### src/rtl/printing_pkg.sv
// Shared constants and the decoder state type for the alpha tag decoder.
// Included by alpha_char_classify and alpha_id_decoder.
package printing_pkg;

  localparam int ALPHA_BASE          = 26;
  localparam int ALPHA_SINGLE_OFFSET = 676;
  localparam int ALPHA_ID_MAX        = 701;

  localparam logic [7:0] CH_SPACE = 8'h20;
  localparam logic [7:0] CH_LF    = 8'h0A;
  localparam logic [7:0] CH_TAB   = 8'h09;
  localparam logic [7:0] CH_NUL   = 8'h00;

  typedef enum logic [1:0] {
    S_IDLE  = 2'd0,
    S_ONE   = 2'd1,
    S_TWO   = 2'd2,
    S_DRAIN = 2'd3
  } alpha_dec_state_t;

endpackage

### src/rtl/alpha_char_classify.sv
// Combinational byte classifier: letter / delimiter / illegal, plus letter value.
// Uppercase bytes count as letters only when ALPHA_ID_DEC_UPPER_EN is defined.
module alpha_char_classify
  import printing_pkg::*;
(
  input  logic [7:0] data,
  output logic       is_letter,
  output logic       is_delim,
  output logic [4:0] value
);

  logic [7:0] lower_off;
  logic [7:0] upper_off;

  assign lower_off = data - 8'h61;
  assign upper_off = data - 8'h41;

  always_comb begin
    is_letter = 1'b0;
    value     = 5'd0;
    if (data >= 8'h61 && data <= 8'h7A) begin
      is_letter = 1'b1;
      value     = lower_off[4:0];
    end
`ifdef ALPHA_ID_DEC_UPPER_EN
    else if (data >= 8'h41 && data <= 8'h5A) begin
      is_letter = 1'b1;
      value     = upper_off[4:0];
    end
`endif
  end

  always_comb begin
    is_delim = 1'b0;
    if (data == CH_SPACE || data == CH_LF || data == CH_TAB || data == CH_NUL)
      is_delim = 1'b1;
  end

`ifndef ALPHA_ID_DEC_UPPER_EN
  logic unused_upper;
  assign unused_upper = ^upper_off;
`endif

endmodule

### src/rtl/alpha_id_decoder.sv
// Streaming decoder from two-letter alpha tags to integer IDs with a single-entry
// output register. Optional uppercase letters via ALPHA_ID_DEC_UPPER_EN.
//
// Handshakes: a byte transfers on a rising edge where in_valid && in_ready; a
// result transfers where out_valid && out_ready. Neither side may withdraw or
// change its payload while valid is high and ready is low.
module alpha_id_decoder
  import printing_pkg::*;
#(
  parameter int ID_W  = 10,
  parameter int CNT_W = 16
) (
  input  logic             clk,
  input  logic             rst_n,
  input  logic             in_valid,
  input  logic [7:0]       in_data,
  output logic             in_ready,
  output logic             out_valid,
  input  logic             out_ready,
  output logic [ID_W-1:0]  out_id,
  output logic             out_err,
  output logic [CNT_W-1:0] tok_cnt,
  output logic [CNT_W-1:0] err_cnt,
  output alpha_dec_state_t state
);

  alpha_dec_state_t state_d;
  logic [4:0]       c1_q, c1_d;
  logic [4:0]       c2_q, c2_d;
  logic             is_letter, is_delim;
  logic [4:0]       value;
  logic             accept;
  logic             emit, emit_err;
  logic [ID_W-1:0]  emit_id;
  logic [ID_W-1:0]  l1, l2, l1_x26;

  alpha_char_classify u_classify (
    .data      (in_data),
    .is_letter (is_letter),
    .is_delim  (is_delim),
    .value     (value)
  );

  assign in_ready = !out_valid;
  assign accept   = in_valid && in_ready;

  assign l1     = {{(ID_W-5){1'b0}}, c1_q};
  assign l2     = {{(ID_W-5){1'b0}}, c2_q};
  // x26 as shift-and-add: 16 + 8 + 2
  assign l1_x26 = (l1 << 4) + (l1 << 3) + (l1 << 1);

  always_comb begin
    state_d  = state;
    c1_d     = c1_q;
    c2_d     = c2_q;
    emit     = 1'b0;
    emit_err = 1'b0;
    emit_id  = '0;
    if (accept) begin
      case (state)
        S_IDLE: begin
          if (is_letter) begin
            state_d = S_ONE;
            c1_d    = value;
          end else if (!is_delim) begin
            state_d = S_DRAIN;
          end
        end
        S_ONE: begin
          if (is_letter) begin
            state_d = S_TWO;
            c2_d    = value;
          end else if (is_delim) begin
            state_d = S_IDLE;
            emit    = 1'b1;
            emit_id = ID_W'(ALPHA_SINGLE_OFFSET) + l1;
          end else begin
            state_d = S_DRAIN;
          end
        end
        S_TWO: begin
          if (is_delim) begin
            state_d = S_IDLE;
            emit    = 1'b1;
            emit_id = l1_x26 + l2;
          end else begin
            state_d = S_DRAIN;
          end
        end
        S_DRAIN: begin
          if (is_delim) begin
            state_d  = S_IDLE;
            emit     = 1'b1;
            emit_err = 1'b1;
          end
        end
        default: state_d = S_IDLE;
      endcase
    end
  end

  always_ff @(posedge clk or negedge rst_n) begin
    if (!rst_n) begin
      state <= S_IDLE;
      c1_q  <= '0;
      c2_q  <= '0;
    end else begin
      state <= state_d;
      c1_q  <= c1_d;
      c2_q  <= c2_d;
    end
  end

  // Emit and output handshake are mutually exclusive since in_ready = !out_valid.
  always_ff @(posedge clk or negedge rst_n) begin
    if (!rst_n) begin
      out_valid <= 1'b0;
      out_id    <= '0;
      out_err   <= 1'b0;
      tok_cnt   <= '0;
      err_cnt   <= '0;
    end else if (emit) begin
      out_valid <= 1'b1;
      out_id    <= emit_id;
      out_err   <= emit_err;
    end else if (out_valid && out_ready) begin
      out_valid <= 1'b0;
      if (out_err) begin
        if (err_cnt != '1) err_cnt <= err_cnt + 1'b1;
      end else begin
        if (tok_cnt != '1) tok_cnt <= tok_cnt + 1'b1;
      end
    end
  end

endmodule

### config.mk
export PLATFORM = ihp-sg13g2
export DESIGN_NAME = alpha_id_decoder
export DESIGN_NICKNAME = d
export VERILOG_FILES = /design/src/rtl/printing_pkg.sv /design/src/rtl/alpha_char_classify.sv /design/src/rtl/alpha_id_decoder.sv
export SDC_FILE = /design/constraint.sdc
export NUM_CORES = 1
export LEC_CHECK = 0
export ABC_AREA = 0
export BUFFER_PORTS_ARGS = -buffer_cell sg13g2_buf_2
export CAP_MARGIN = 30
export CELL_PAD_IN_SITES_DETAIL_PLACEMENT = 1
export CELL_PAD_IN_SITES_GLOBAL_PLACEMENT = 2
export CORE_MARGIN = 25
export CORE_UTILIZATION = 40
export CTS_CLUSTER_DIAMETER = 60
export DETAILED_ROUTE_END_ITERATION = 8
export PLACE_DENSITY = 0.89
export SYNTH_ARGS = -nofsm -noshare
export SYNTH_HDL_FRONTEND = slang
export SYNTH_SLANG_ARGS = --single-unit
### constraint.sdc
create_clock -name clk -period 5 [get_ports clk]
set_clock_uncertainty 0.2 [all_clocks]
set_input_delay 0.5 -clock clk [delete_from_list [all_inputs] [get_ports clk]]
set_output_delay 0.5 -clock clk [all_outputs]
set_load 0.005 [all_outputs]
Yosys cells after proc, flatten, opt, wreduce, memory -nomap -nowiden
Cells that the tools add are included.

cells by class
  shift operators = 0
  mux-type cells = 22
  $add $sub $neg = 7
  div/mod/pow operators = 0
  bitwise logic cells = 2
  reduce and logical (&&, ||, !) cells = 16
  equality and inequality tests = 10
  order comparisons = 2
  multipliers = 0

operators by type and width
  operator                 number
  $mux W10                 4
  $add A16 B1 Y16 const B  2
  $ne A16 B16 Y1 const B   2
  $pmux W10 S2             1
  $eq A8 B4 Y1 const B     2
  $add A10 B5 Y10          1
  $add A10 B5 Y10 const A  1
  $add A10 B6 Y10          1
  $add A9 B8 Y10           1
  $mux W2                  5
  $mux W1                  9
  $reduce_and A3 Y1        3
  $eq A8 B6 Y1 const B     1
  $ge A8 B7 Y1 const B     1
  $le A8 B7 Y1 const B     1
  $logic_not A8 Y1         1
  $pmux W2 S4              1
  $reduce_and A4 Y1        2
  $mux W5                  1
  $sub A5 B1 Y5 const B    1
  $eq A2 B2 Y1 const B     2
  $logic_and A1 B1 Y1      3
  $logic_or A1 B1 Y1       3
  $ne A3 B3 Y1 const B     1
  8 further kinds          9

word-level totals
  bits in latches = 0
  memories kept = 0
  logic and storage cells = 67
  memory bits (writable) = 0
  output and inout port bits = 47
  bits in read-only memories = 0
  flip-flop bits (word level) = 56
  input port bits = 12

Logic depth before layout (Yosys ltp)
Gate-level depths: netlist of the first run.

  depth after elaboration = 11
  mapped depth = 10

Cells and area by module
From an unflattened synthesis of the first run, not the netlist that was laid out.

second synthesis, totals
  cells, all modules = 336
  area, all modules = 5696.8 sq um

modules (own cells, without submodules)
  module               area each (sq um)  instances  cells each
  alpha_id_decoder     5417.4             1          311
  alpha_char_classify  279.4              1          25

Least setup slack after synthesis of the first run
No wires, ideal clock.

  kind = input to register
  from = input in_data[0]
  to = register out_id[1]
  path slack = 3.107 ns
  required time = 4.683 ns
  stages = 10
  library setup time = 0.117 ns
  buffers on the path = 3
  data arrival time = 1.576 ns
  path through = buf_2 -> nor3_1 -> nor2b_1 -> a21o_1 -> and3_1 -> buf_2 -> nand2b_1 -> buf_2 -> nor3_1 -> a21o_1

between the ends
  cells in the longest elaborated chain, start to end = 9
  elaborated cells between the ends (all ways) = 21
  those cells by class = order compare: 2; eq/ne: 3; mux: 11; reduce/logical: 5

ends and longest elaborated chain
  element                                                               line                     text
  from (decl)                                                           alpha_id_decoder.sv:16   input logic [7:0] in_data,
  parallel branches: the longest is 9 deep, another holds $ge A8 B7 Y1  -
  to (signal assigned)                                                  alpha_id_decoder.sv:124  out_id <= emit_id;
  to (decl)                                                             alpha_id_decoder.sv:20   output logic [ID_W-1:0] out_id,

Parallel ways; which one is timed is not known.
A chain may end at the register's enable or synchronous reset.

Worst setup path in the final report of the first run
  from = register c1_q[0]
  to = register out_id[6]

between the ends
  cells in the longest elaborated chain, start to end = 6
  elaborated cells between the ends (all ways) = 9
  those cells by class = add/sub: 4; mux: 5

ends and longest elaborated chain
  element                 line                     text
  from (decl)             alpha_id_decoder.sv:28   logic [4:0] c1_q, c1_d;
  from (signal assigned)  alpha_id_decoder.sv:105  c1_q <= '0;
  from (signal assigned)  alpha_id_decoder.sv:109  c1_q <= c1_d;
  $add A9 B8 Y10          alpha_id_decoder.sv:50   assign l1_x26 = (l1 << 4) + (l1 << 3) + (l1 << 1);
  $add A10 B6 Y10         alpha_id_decoder.sv:50
  $add A10 B5 Y10         alpha_id_decoder.sv:85   emit_id = l1_x26 + l2;
  $mux W10                alpha_id_decoder.sv:82   if (is_delim) begin
  $pmux W10 S2 *          alpha_id_decoder.sv:60   case (state)
  $mux W10 *              alpha_id_decoder.sv:59   if (accept) begin

Mark *: on every way between the ends. The rest lies on a longest branch, timed or not.

==> impl_metrics.toml, run 1 <==
[cells_and_area]
drive_above_1_share_pct = 16.39
final_common_cell = "buf_2"
multi_input_area_sq_um = 2743
nets = 429
antenna_cells = 0
syn2layout_area_growth_pct = 11.23
seq_area_sq_um = 2743
layout_common_cells = "58 x buf_2, 56 x dfrbpq_1, 36 x nand2_1, 31 x xnor2_1, 26 x nor2_1"
postLayoutCoreUtil_pct = 45.67
n_fill_cell = 968

[detailed_routing]
vias_per_cell = 6.217
ant_nets = 0
num_vias = 2580
wl_metal3_um = 5535
drt-metal2-wl_um = 6406
wl_metal4_um = 105
drt_pass1_iterations = 4
route.detailed.wl_per_inst_um = 29.03
drt_iter0_markers = 99
route.detailed.drc = 0
routed_wl_um = 12050

[grt]
grt_max_degree = 9
grt_pass1_wl_um = 18970
grt-ovfl-total = 0
grt_pass1_vias = 2825
antenna_found_initial = 0
track_usage_pct = 5.782

[synthesis]
synth_seq_area_share_pct = 48.10
syn_area_sq_um = 5704
yosys.cell_types.count = 28
yosysWarnings = 1
syn-num-nets = 354
synth.avg_cell_area_sq_um = 16.68
synth_seq_cells = 56
syn_inst = 342

[floorplan]
dieArea_sq_um = 28700
rows = 31
die_h_um = 169.4
ios = 59
tap-cell-count = 0
core_sq_um = 13890
initial_utilization_pct = 41.06
fp.dieW_um = 169.4

[clocking]
root_buffer = "buf_4"
cts_tree = "built"
postCtsResizedCells = 0
htreeDepth = 3
cts_buffer_depth = 2
clock_latency_ns = 0.24
clk_pin_slew_worst_paths_ns = 0.05
holdBufCountCts = 0
cts-buffers-inserted = 9
cts_setup_buffers = 0
clock_sinks = 56

[sta]
period_needed_ns = 2.039
setup_slack_ns = 2.961
fin_crit_sh_pct = 40.78
rsz0062_at_grt = "no"
worstMarginPinSlew_ns = 0.4019
slew_violations = 0
hold_viol = 0
drv_fanout = 0
maxSlewHeadroom_pct = 83.97
setup_viol = 0
setup_tns_ns = 0
timing.fmax_ghz = 0.4905

[power]
ir_worst_vdd_uv = 1467
power_w = 0.0008529
comb_power_share_pct = 7.0
switchingPower_w = 0.0001400
p_clk_share_pct = 19.0
power_density_nw_per_um2 = 134.4
p_leak_nw = 462.0
internal_power_w = 0.0007125
p_seq_share_pct = 74.1
swShare_pct = 16.41

[setup_path]
cp.required_ns = 4.91
critical_path_arrival_ns = 1.95
critPathLaunchType = "flip-flop"
path_max_fanout = 8
endpoint_kind = "flip-flop"
critPathKind = "flip-flop to flip-flop"

[placed_design]
pre_cts_slack_ns = 2.846
post-dp-hpwl_um = 9666
gp_congestion = 0.5394
numPortBuffers = 58

[worst_hold_path]
hp-class = "flip-flop to flip-flop"

[outcome]
status = "finished, final reports clean"

[job]
drv_cap = 0
power by group through the flow:
stage	Clock [W]	Sequential (W)	Combinational (W)
floorplan	0	0.000637	0.0000307
global placement	0	0.000640	0.0000596
detailed placement	0	0.000641	0.0000609
CTS	0.000166	0.000632	0.0000611
global route	0.000181	0.000633	0.0000668
finish	0.000162	0.000632	0.0000596
metal layers:
layer	global-route usage, %	share of wire, %	vias to the layer above
Metal3	9.288	46	23
Metal1	-	-	1368
Metal2	14.40	53	1189
Metal5	0	0	-
Metal4	0	0.87	0
flip-flops by register name, indices dropped and copies added, names as in the netlist:
register and cells:
c1_q 5, c2_q 5, err_cnt 16, out_err 1
out_id 10, out_valid 1, state 2, tok_cnt 16
cell type report:
| cell class | count | share of cell area (%) |
|---|---|---|
| clock buffers | 9 | 2.059 |
| flip-flops and latches | 56 | 43.24 |
| inverters | 13 | 1.115 |
| multi-input cells | 261 | 43.24 |
| repair buffers | 76 | 10.35 |
stage by stage:
stage,hold slack [ns],instance area (sq um),cells
after floorplan,0.06136,5704,342
after global placement,0.07771,6214,406
after detailed placement,0.07899,6214,406
after CTS,0.09367,6345,415
after global routing,0.1124,6345,415
final,0.08872,6345,415
kinds of logic (layout without fill, tap and decap cells):
logic type             Yosys count  in the layout  share of synthesized area [%]
multiplexers                    10             10                          3.181
XOR/XNOR                        47             47                          11.96
buffers and inverters           25             98                          3.817
AND/OR/NAND/NOR                143            143                          22.01
AO/OA/AOI/OAI                   61             61                          10.93
flip-flops                      56             56                          48.10
final timing paths:
path                                       startpoint                       to  slack, ns  cells after the start
min in group asynchronous                       rst_n      c1_q[3]$_DFFE_PN0P_       0.26                      1
worst min-delay path            out_id[8]$_DFFE_PN0P_    out_id[8]$_DFFE_PN0P_       0.09                      2
max in group asynchronous                       rst_n  tok_cnt[11]$_DFFE_PN0P_       3.30                      5
worst min register to register  out_id[8]$_DFFE_PN0P_    out_id[8]$_DFFE_PN0P_       0.09                      2
worst max-delay path              c1_q[0]$_DFFE_PN0P_    out_id[6]$_DFFE_PN0P_       2.96                      9
worst max register to register    c1_q[0]$_DFFE_PN0P_    out_id[6]$_DFFE_PN0P_       2.96                      9
critical path: stages, from the launching register on:
cell and delay, ns:
dfrbpq_1 0.28, buf_1 0.19, buf_1 0.17, nor2b_1 0.06, a22oi_1 0.10, xnor2_1 0.23, nand3_1 0.28, a21o_1 0.19
xnor2_1 0.13, o21ai_1 0.09
Yosys cell counts, drive strengths merged:
library cell  instances  area share, %
a21o                  8            1.8
nand3                23            3.7
buf                  12            2.6
nor3                  6           0.95
inv                  13            1.2
and2                  7            1.1
and3                  5            1.1
nor2b                13            2.1
nand2                36            4.6
xnor2                31            7.9
nor2                 26            3.3
dfrbpq               56             48
mux2                 10            3.2
xor2                 16            4.1
and4                  4            1.0
nand4                 7            1.3
o21ai                22            3.5
nand2b                8            1.3
a21oi                13            2.2
a22oi                17            3.2
nor4                  4           0.76
or2                   1           0.16
nand3b                3           0.67
a221oi                1           0.25
(Power assumes the default switching activity.)
==> run 2, diff against run 1 <==
Settings changed: CORE_UTILIZATION 40 to 34, PLACE_DENSITY 0.89 to 0.81.
Clock period 5 ns to 1.86 ns, I/O delays scaled along.
==> impl_metrics.toml, run 2 (same netlist as run 1, synthesis figures left out) <==
[floorplan]
die_h_um = 179.5
core_sq_um = 16050
dieArea_sq_um = 32230
fp.dieW_um = 179.5
initial_utilization_pct = 35.55
rows = 33
tap-cell-count = 0
ios = 59

[clocking]
clock_sinks = 56
clk_pin_slew_worst_paths_ns = 0.05
cts-buffers-inserted = 9
cts_buffer_depth = 2
cts_tree = "built"
root_buffer = "buf_4"
htreeDepth = 3
postCtsResizedCells = 0
clock_latency_ns = 0.24

[sta]
timing.fmax_ghz = 0.5795
holdWs_ns = 0.06708
period_needed_ns = 1.726
drv_fanout = 0
setup_tns_ns = 0
hold_viol = 0
fin_crit_sh_pct = 92.78
maxSlewHeadroom_pct = 84.31
setup_viol = 0
worstMarginPinSlew_ns = 0.3934
rsz0062_at_grt = "no"
slew_violations = 0

[cells_and_area]
fin_cells = 438
top_regs = "err_cnt: 16 flops, tok_cnt: 16 flops, out_id: 10 flops"
syn2layout_area_growth_pct = 14.63
n_fill_cell = 1139
postLayoutCoreUtil_pct = 40.75
drive_above_1_share_pct = 15.53
layout_common_cells = "58 x buf_2, 56 x dfrbpq_1, 38 x buf_1, 36 x nand2_1, 31 x xnor2_1"
final_common_cell = "buf_2"
antenna_cells = 0
nets = 452

[grt]
grt_pass1_vias = 2900
track_usage_pct = 5.333
grt_max_degree = 9
grt_pass1_wl_um = 19690
grt_util_metal4_pct = 0
grt-ovfl-total = 0
grt_busiest_layer = "Metal2"
gr-usage-metal3_pct = 8.812
antenna_found_initial = 0
use_metal2_pct = 12.98

[placed_design]
dpl.cell_count = 426
gp_congestion = 0.5094
numPortBuffers = 58
post-dp-hpwl_um = 10050

[setup_path]
cpMostUsedCell = "xor2_1"
critPathMaxStageDelay_ns = 0.26
cp_cell_sequence = "xor2_1 -> xor2_1 -> xnor2_1 -> nand3_1 -> a21oi_2 -> mux2_1 -> o21ai_1"
critPathKind = "flip-flop to flip-flop"
endpoint_kind = "flip-flop"
cp.required_ns = 1.77
critical_path_arrival_ns = 1.63
critPathLaunchType = "flip-flop"
path_max_fanout = 7
slowest_stage = "dfrbpq_1"

[detailed_routing]
num_vias = 2695
drt_pass1_iterations = 4
route.detailed.wl_per_inst_um = 28.13
ant_nets = 0
routed_wl_um = 12320
route.detailed.drc = 0
vias_per_cell = 6.153
drt_iter0_markers = 103

[power]
ir_worst_vdd_uv = 11780
p_leak_nw = 583.7
power_density_nw_per_um2 = 352.1

[worst_hold_path]
hp-class = "input pin to flip-flop"

[outcome]
status = "finished, final reports clean"

[job]
drv_cap = 0
## run 2: cell types whose count changed in the layout (fill, tap and decap cells not counted)
cell / before / now
buf_1: 18 / 38
dlygate4sd3_1: 0 / 3
## run 2: layer usage
metal   vias up  routed length [um]  part of all wire [%]
Metal5        -                  10                 0.081
Metal4        4                  97                  0.79
Metal3       25                5832                    47
Metal2     1248                6379                    52
Metal1     1418                   -                     -
## run 2: worst paths after layout
path	start	to	slack (ns)	cells past startpoint
hold / removal	in_data[3]	c1_q[3]$_DFFE_PN0P_	0.07	4
hold reg to reg	c2_q[0]$_DFFE_PN0P_	c2_q[0]$_DFFE_PN0P_	0.09	2
setup reg to reg	c1_q[1]$_DFFE_PN0P_	out_id[8]$_DFFE_PN0P_	0.13	7
min in group asynchronous	rst_n	c1_q[4]$_DFFE_PN0P_	0.32	2
max in group asynchronous	rst_n	tok_cnt[10]$_DFFE_PN0P_	0.62	4
setup / recovery	c1_q[1]$_DFFE_PN0P_	out_id[8]$_DFFE_PN0P_	0.13	7
## run 2: cell type report
cell class / instances / area [sq um] / area share, %
inverter: 13 / 70.76 / 1.082
sequential: 56 / 2743 / 41.95
multi-input combinational: 261 / 2743 / 41.95
clock buffer: 9 / 130.6 / 1.998
timing repair buffer: 99 / 851.0 / 13.01
## run 2: where the power goes
part	internal, W	total [W]	switching, W
Sequential	0.00166	0.00170	0.0000313
Clock	0.000179	0.000436	0.000257
Combinational	0.0000783	0.000171	0.0000922
Total	0.00192	0.00230	0.000380
## run 2: through the flow
stage	total power (W)	instance area, sq um	worst slack, ns
2_1_floorplan	0.001796	5704	0.1770
3_3_place_gp	0.001886	6359	0.1477
3_5_place_dp	0.001891	6359	0.08673
4_1_cts	0.002322	6539	0.1528
5_1_grt	0.002384	6539	0.002648
6_report	0.002302	6539	0.1344
## run 2: worst max-delay path: cells and delay by family (launching register included)
kind / cells / cell delay [ns]
simple gates: 1 / 0.25
compound gates: 2 / 0.23
xor+xnor: 3 / 0.48
flops: 1 / 0.26
mux: 1 / 0.18
## run 2: timing repair
action | 4_1_cts | 5_1_grt
hold endpoints to repair | 6 | 0
hold buffers | 3 | 0
setup buffers | 0 | 0
==> run 3, diff against run 2 <==
Settings changed: PLACE_DENSITY 0.81 to 0.82.
==> impl_metrics.toml, run 3 (same netlist as run 1, synthesis figures left out) <==
[outcome]
status = "finished, final reports clean"

[sta]
rsz0062_at_grt = "no"
setup_viol = 0
fin_crit_sh_pct = 91.56
hold_viol = 0
setup_tns_ns = 0
worstMarginPinSlew_ns = 0.3486
maxSlewHeadroom_pct = 86.10
timing.fmax_ghz = 0.5872
drv_fanout = 0
period_needed_ns = 1.703
holdWs_ns = 0.05591
slew_violations = 0

[worst_hold_path]
hold_end = "c2_q[4]$_DFFE_PN0P_"
holdPathStages = 4
hp-class = "input pin to flip-flop"
hp-start = "in_data[4]"

[power]
internal_power_w = 0.001921
switchingPower_w = 0.0003692
ir_worst_vdd_uv = 4970
p_seq_share_pct = 74.0
swShare_pct = 16.12
p_leak_nw = 581.5
power_density_nw_per_um2 = 352.7
comb_power_share_pct = 7.4
power_w = 0.002291
p_clk_share_pct = 18.6

[grt]
track_usage_pct = 5.271
grt_max_degree = 9
grt_pass1_vias = 2893
antenna_found_initial = 0
grt_pass1_wl_um = 19250
grt-ovfl-total = 0

[setup_path]
critPathLaunchType = "flip-flop"
cp.required_ns = 1.77
reg2reg_setup_slack_ns = 0.16
critical_path_arrival_ns = 1.61
rr_startpoint = "c1_q[2]$_DFFE_PN0P_"
critPathKind = "flip-flop to flip-flop"
endpoint_kind = "flip-flop"
worstReg2RegEnd = "out_id[8]$_DFFE_PN0P_"
path_max_fanout = 7
reg2reg_depth = 8

[placed_design]
numPortBuffers = 58
place_area_sq_um = 6310
gp_congestion = 0.5015
dpl.cell_count = 419
post-dp-hpwl_um = 10020

[job]
drv_cap = 0

[clocking]
cts_buffer_depth = 2
clock_latency_ns = 0.24
cts_tree = "built"
cts_setup_buffers = 0
htreeDepth = 3
root_buffer = "buf_4"
cts-buffers-inserted = 9
clock_sinks = 56
clk_pin_slew_worst_paths_ns = 0.05

[detailed_routing]
drt_iter0_markers = 108
vias_per_cell = 6.153
route.detailed.drc = 0
drt_pass1_iterations = 4
route.detailed.wl_per_inst_um = 28.28
num_vias = 2652
ant_nets = 0
routed_wl_um = 12190

[floorplan]
tap-cell-count = 0
fp.dieW_um = 179.5
core_sq_um = 16050
initial_utilization_pct = 35.55
ios = 59
die_h_um = 179.5
rows = 33
dieArea_sq_um = 32230

[cells_and_area]
layout_common_cells = "59 x buf_2, 56 x dfrbpq_1, 36 x nand2_1, 31 x xnor2_1, 30 x buf_1"
fin_cells = 431
drive_above_1_share_pct = 16.24
nets = 445
finalInstanceArea_sq_um = 6496
antenna_cells = 0
top_regs = "err_cnt: 16 flops, tok_cnt: 16 flops, out_id: 10 flops"
syn2layout_area_growth_pct = 13.87
final_common_cell = "buf_2"
-- run 3: cell count changes in the layout (fill, tap and decap cells not counted), sizes merged --
cell / before / now
buf: 105 / 98
-- run 3: area by class of cell --
| type | instances | area [sq um] |
|---|---|---|
| Clock buffer | 9 | 130.6 |
| Fill cell | 1153 | 9551 |
| Inverter | 13 | 70.76 |
| Multi-Input combinational cell | 261 | 2749 |
| Sequential cell | 56 | 2743 |
| Timing Repair Buffer | 92 | 802.0 |
-- run 3: worst max-delay path by stage --
stage                     slack (ns)  depth (start not counted)              startpoint                     end
after floorplan                 0.18                          8     c1_q[3]$_DFFE_PN0P_   out_id[8]$_DFFE_PN0P_
after global placement          0.18                          8              in_data[0]   out_id[3]$_DFFE_PN0P_
after detailed placement        0.08                          9              in_data[0]     out_err$_DFFE_PN0P_
after CTS                       0.11                          7  err_cnt[7]$_DFFE_PN0P_  err_cnt[5]$_DFFE_PN0P_
after global routing           0.005                          8     c1_q[2]$_DFFE_PN0P_   out_id[8]$_DFFE_PN0P_
final                           0.16                          8     c1_q[2]$_DFFE_PN0P_   out_id[8]$_DFFE_PN0P_
-- run 3: stage by stage --
step,util (%),setup slack (ns)
after floorplan,-,0.1770
after global placement,39.33,0.1802
after detailed placement,39.33,0.07707
after CTS,40.45,0.1147
after global routing,40.48,0.005043
final,40.48,0.1569
-- run 3: layer usage --
metal	track usage, %	wire, um	share of wire, %	vias to the layer above
Metal1	-	-	-	1407
Metal2	12.90	6308	52	1229
Metal3	8.648	5779	47	16
Metal4	0	101	0.83	0
Metal5	0	0	0	-
-- run 3: power by group through the flow --
stage                     logic [W]  registers (W)  clock network, W
final                      0.000169        0.00170          0.000426
after floorplan           0.0000826        0.00171                 0
after global placement     0.000164        0.00172                 0
after global routing       0.000188        0.00170          0.000484
after detailed placement   0.000168        0.00172                 0
after CTS                  0.000173        0.00170          0.000448
-- run 3: what timing repair did --
action	CTS	global route
hold endpoints to repair	8	0
gates resized for setup	0	1
hold buffers	3	0
setup endpoints to repair	0	3
-- run 3: worst max-delay path, stage by stage, from the launching register on --
cell and delay [ns]:
dfrbpq_1 0.26, buf_1 0.16, nor2b_1 0.07, nor2_1 0.11, xnor2_1 0.16, nand3_1 0.22
a21oi_2 0.14, mux2_1 0.18, o21ai_1 0.08
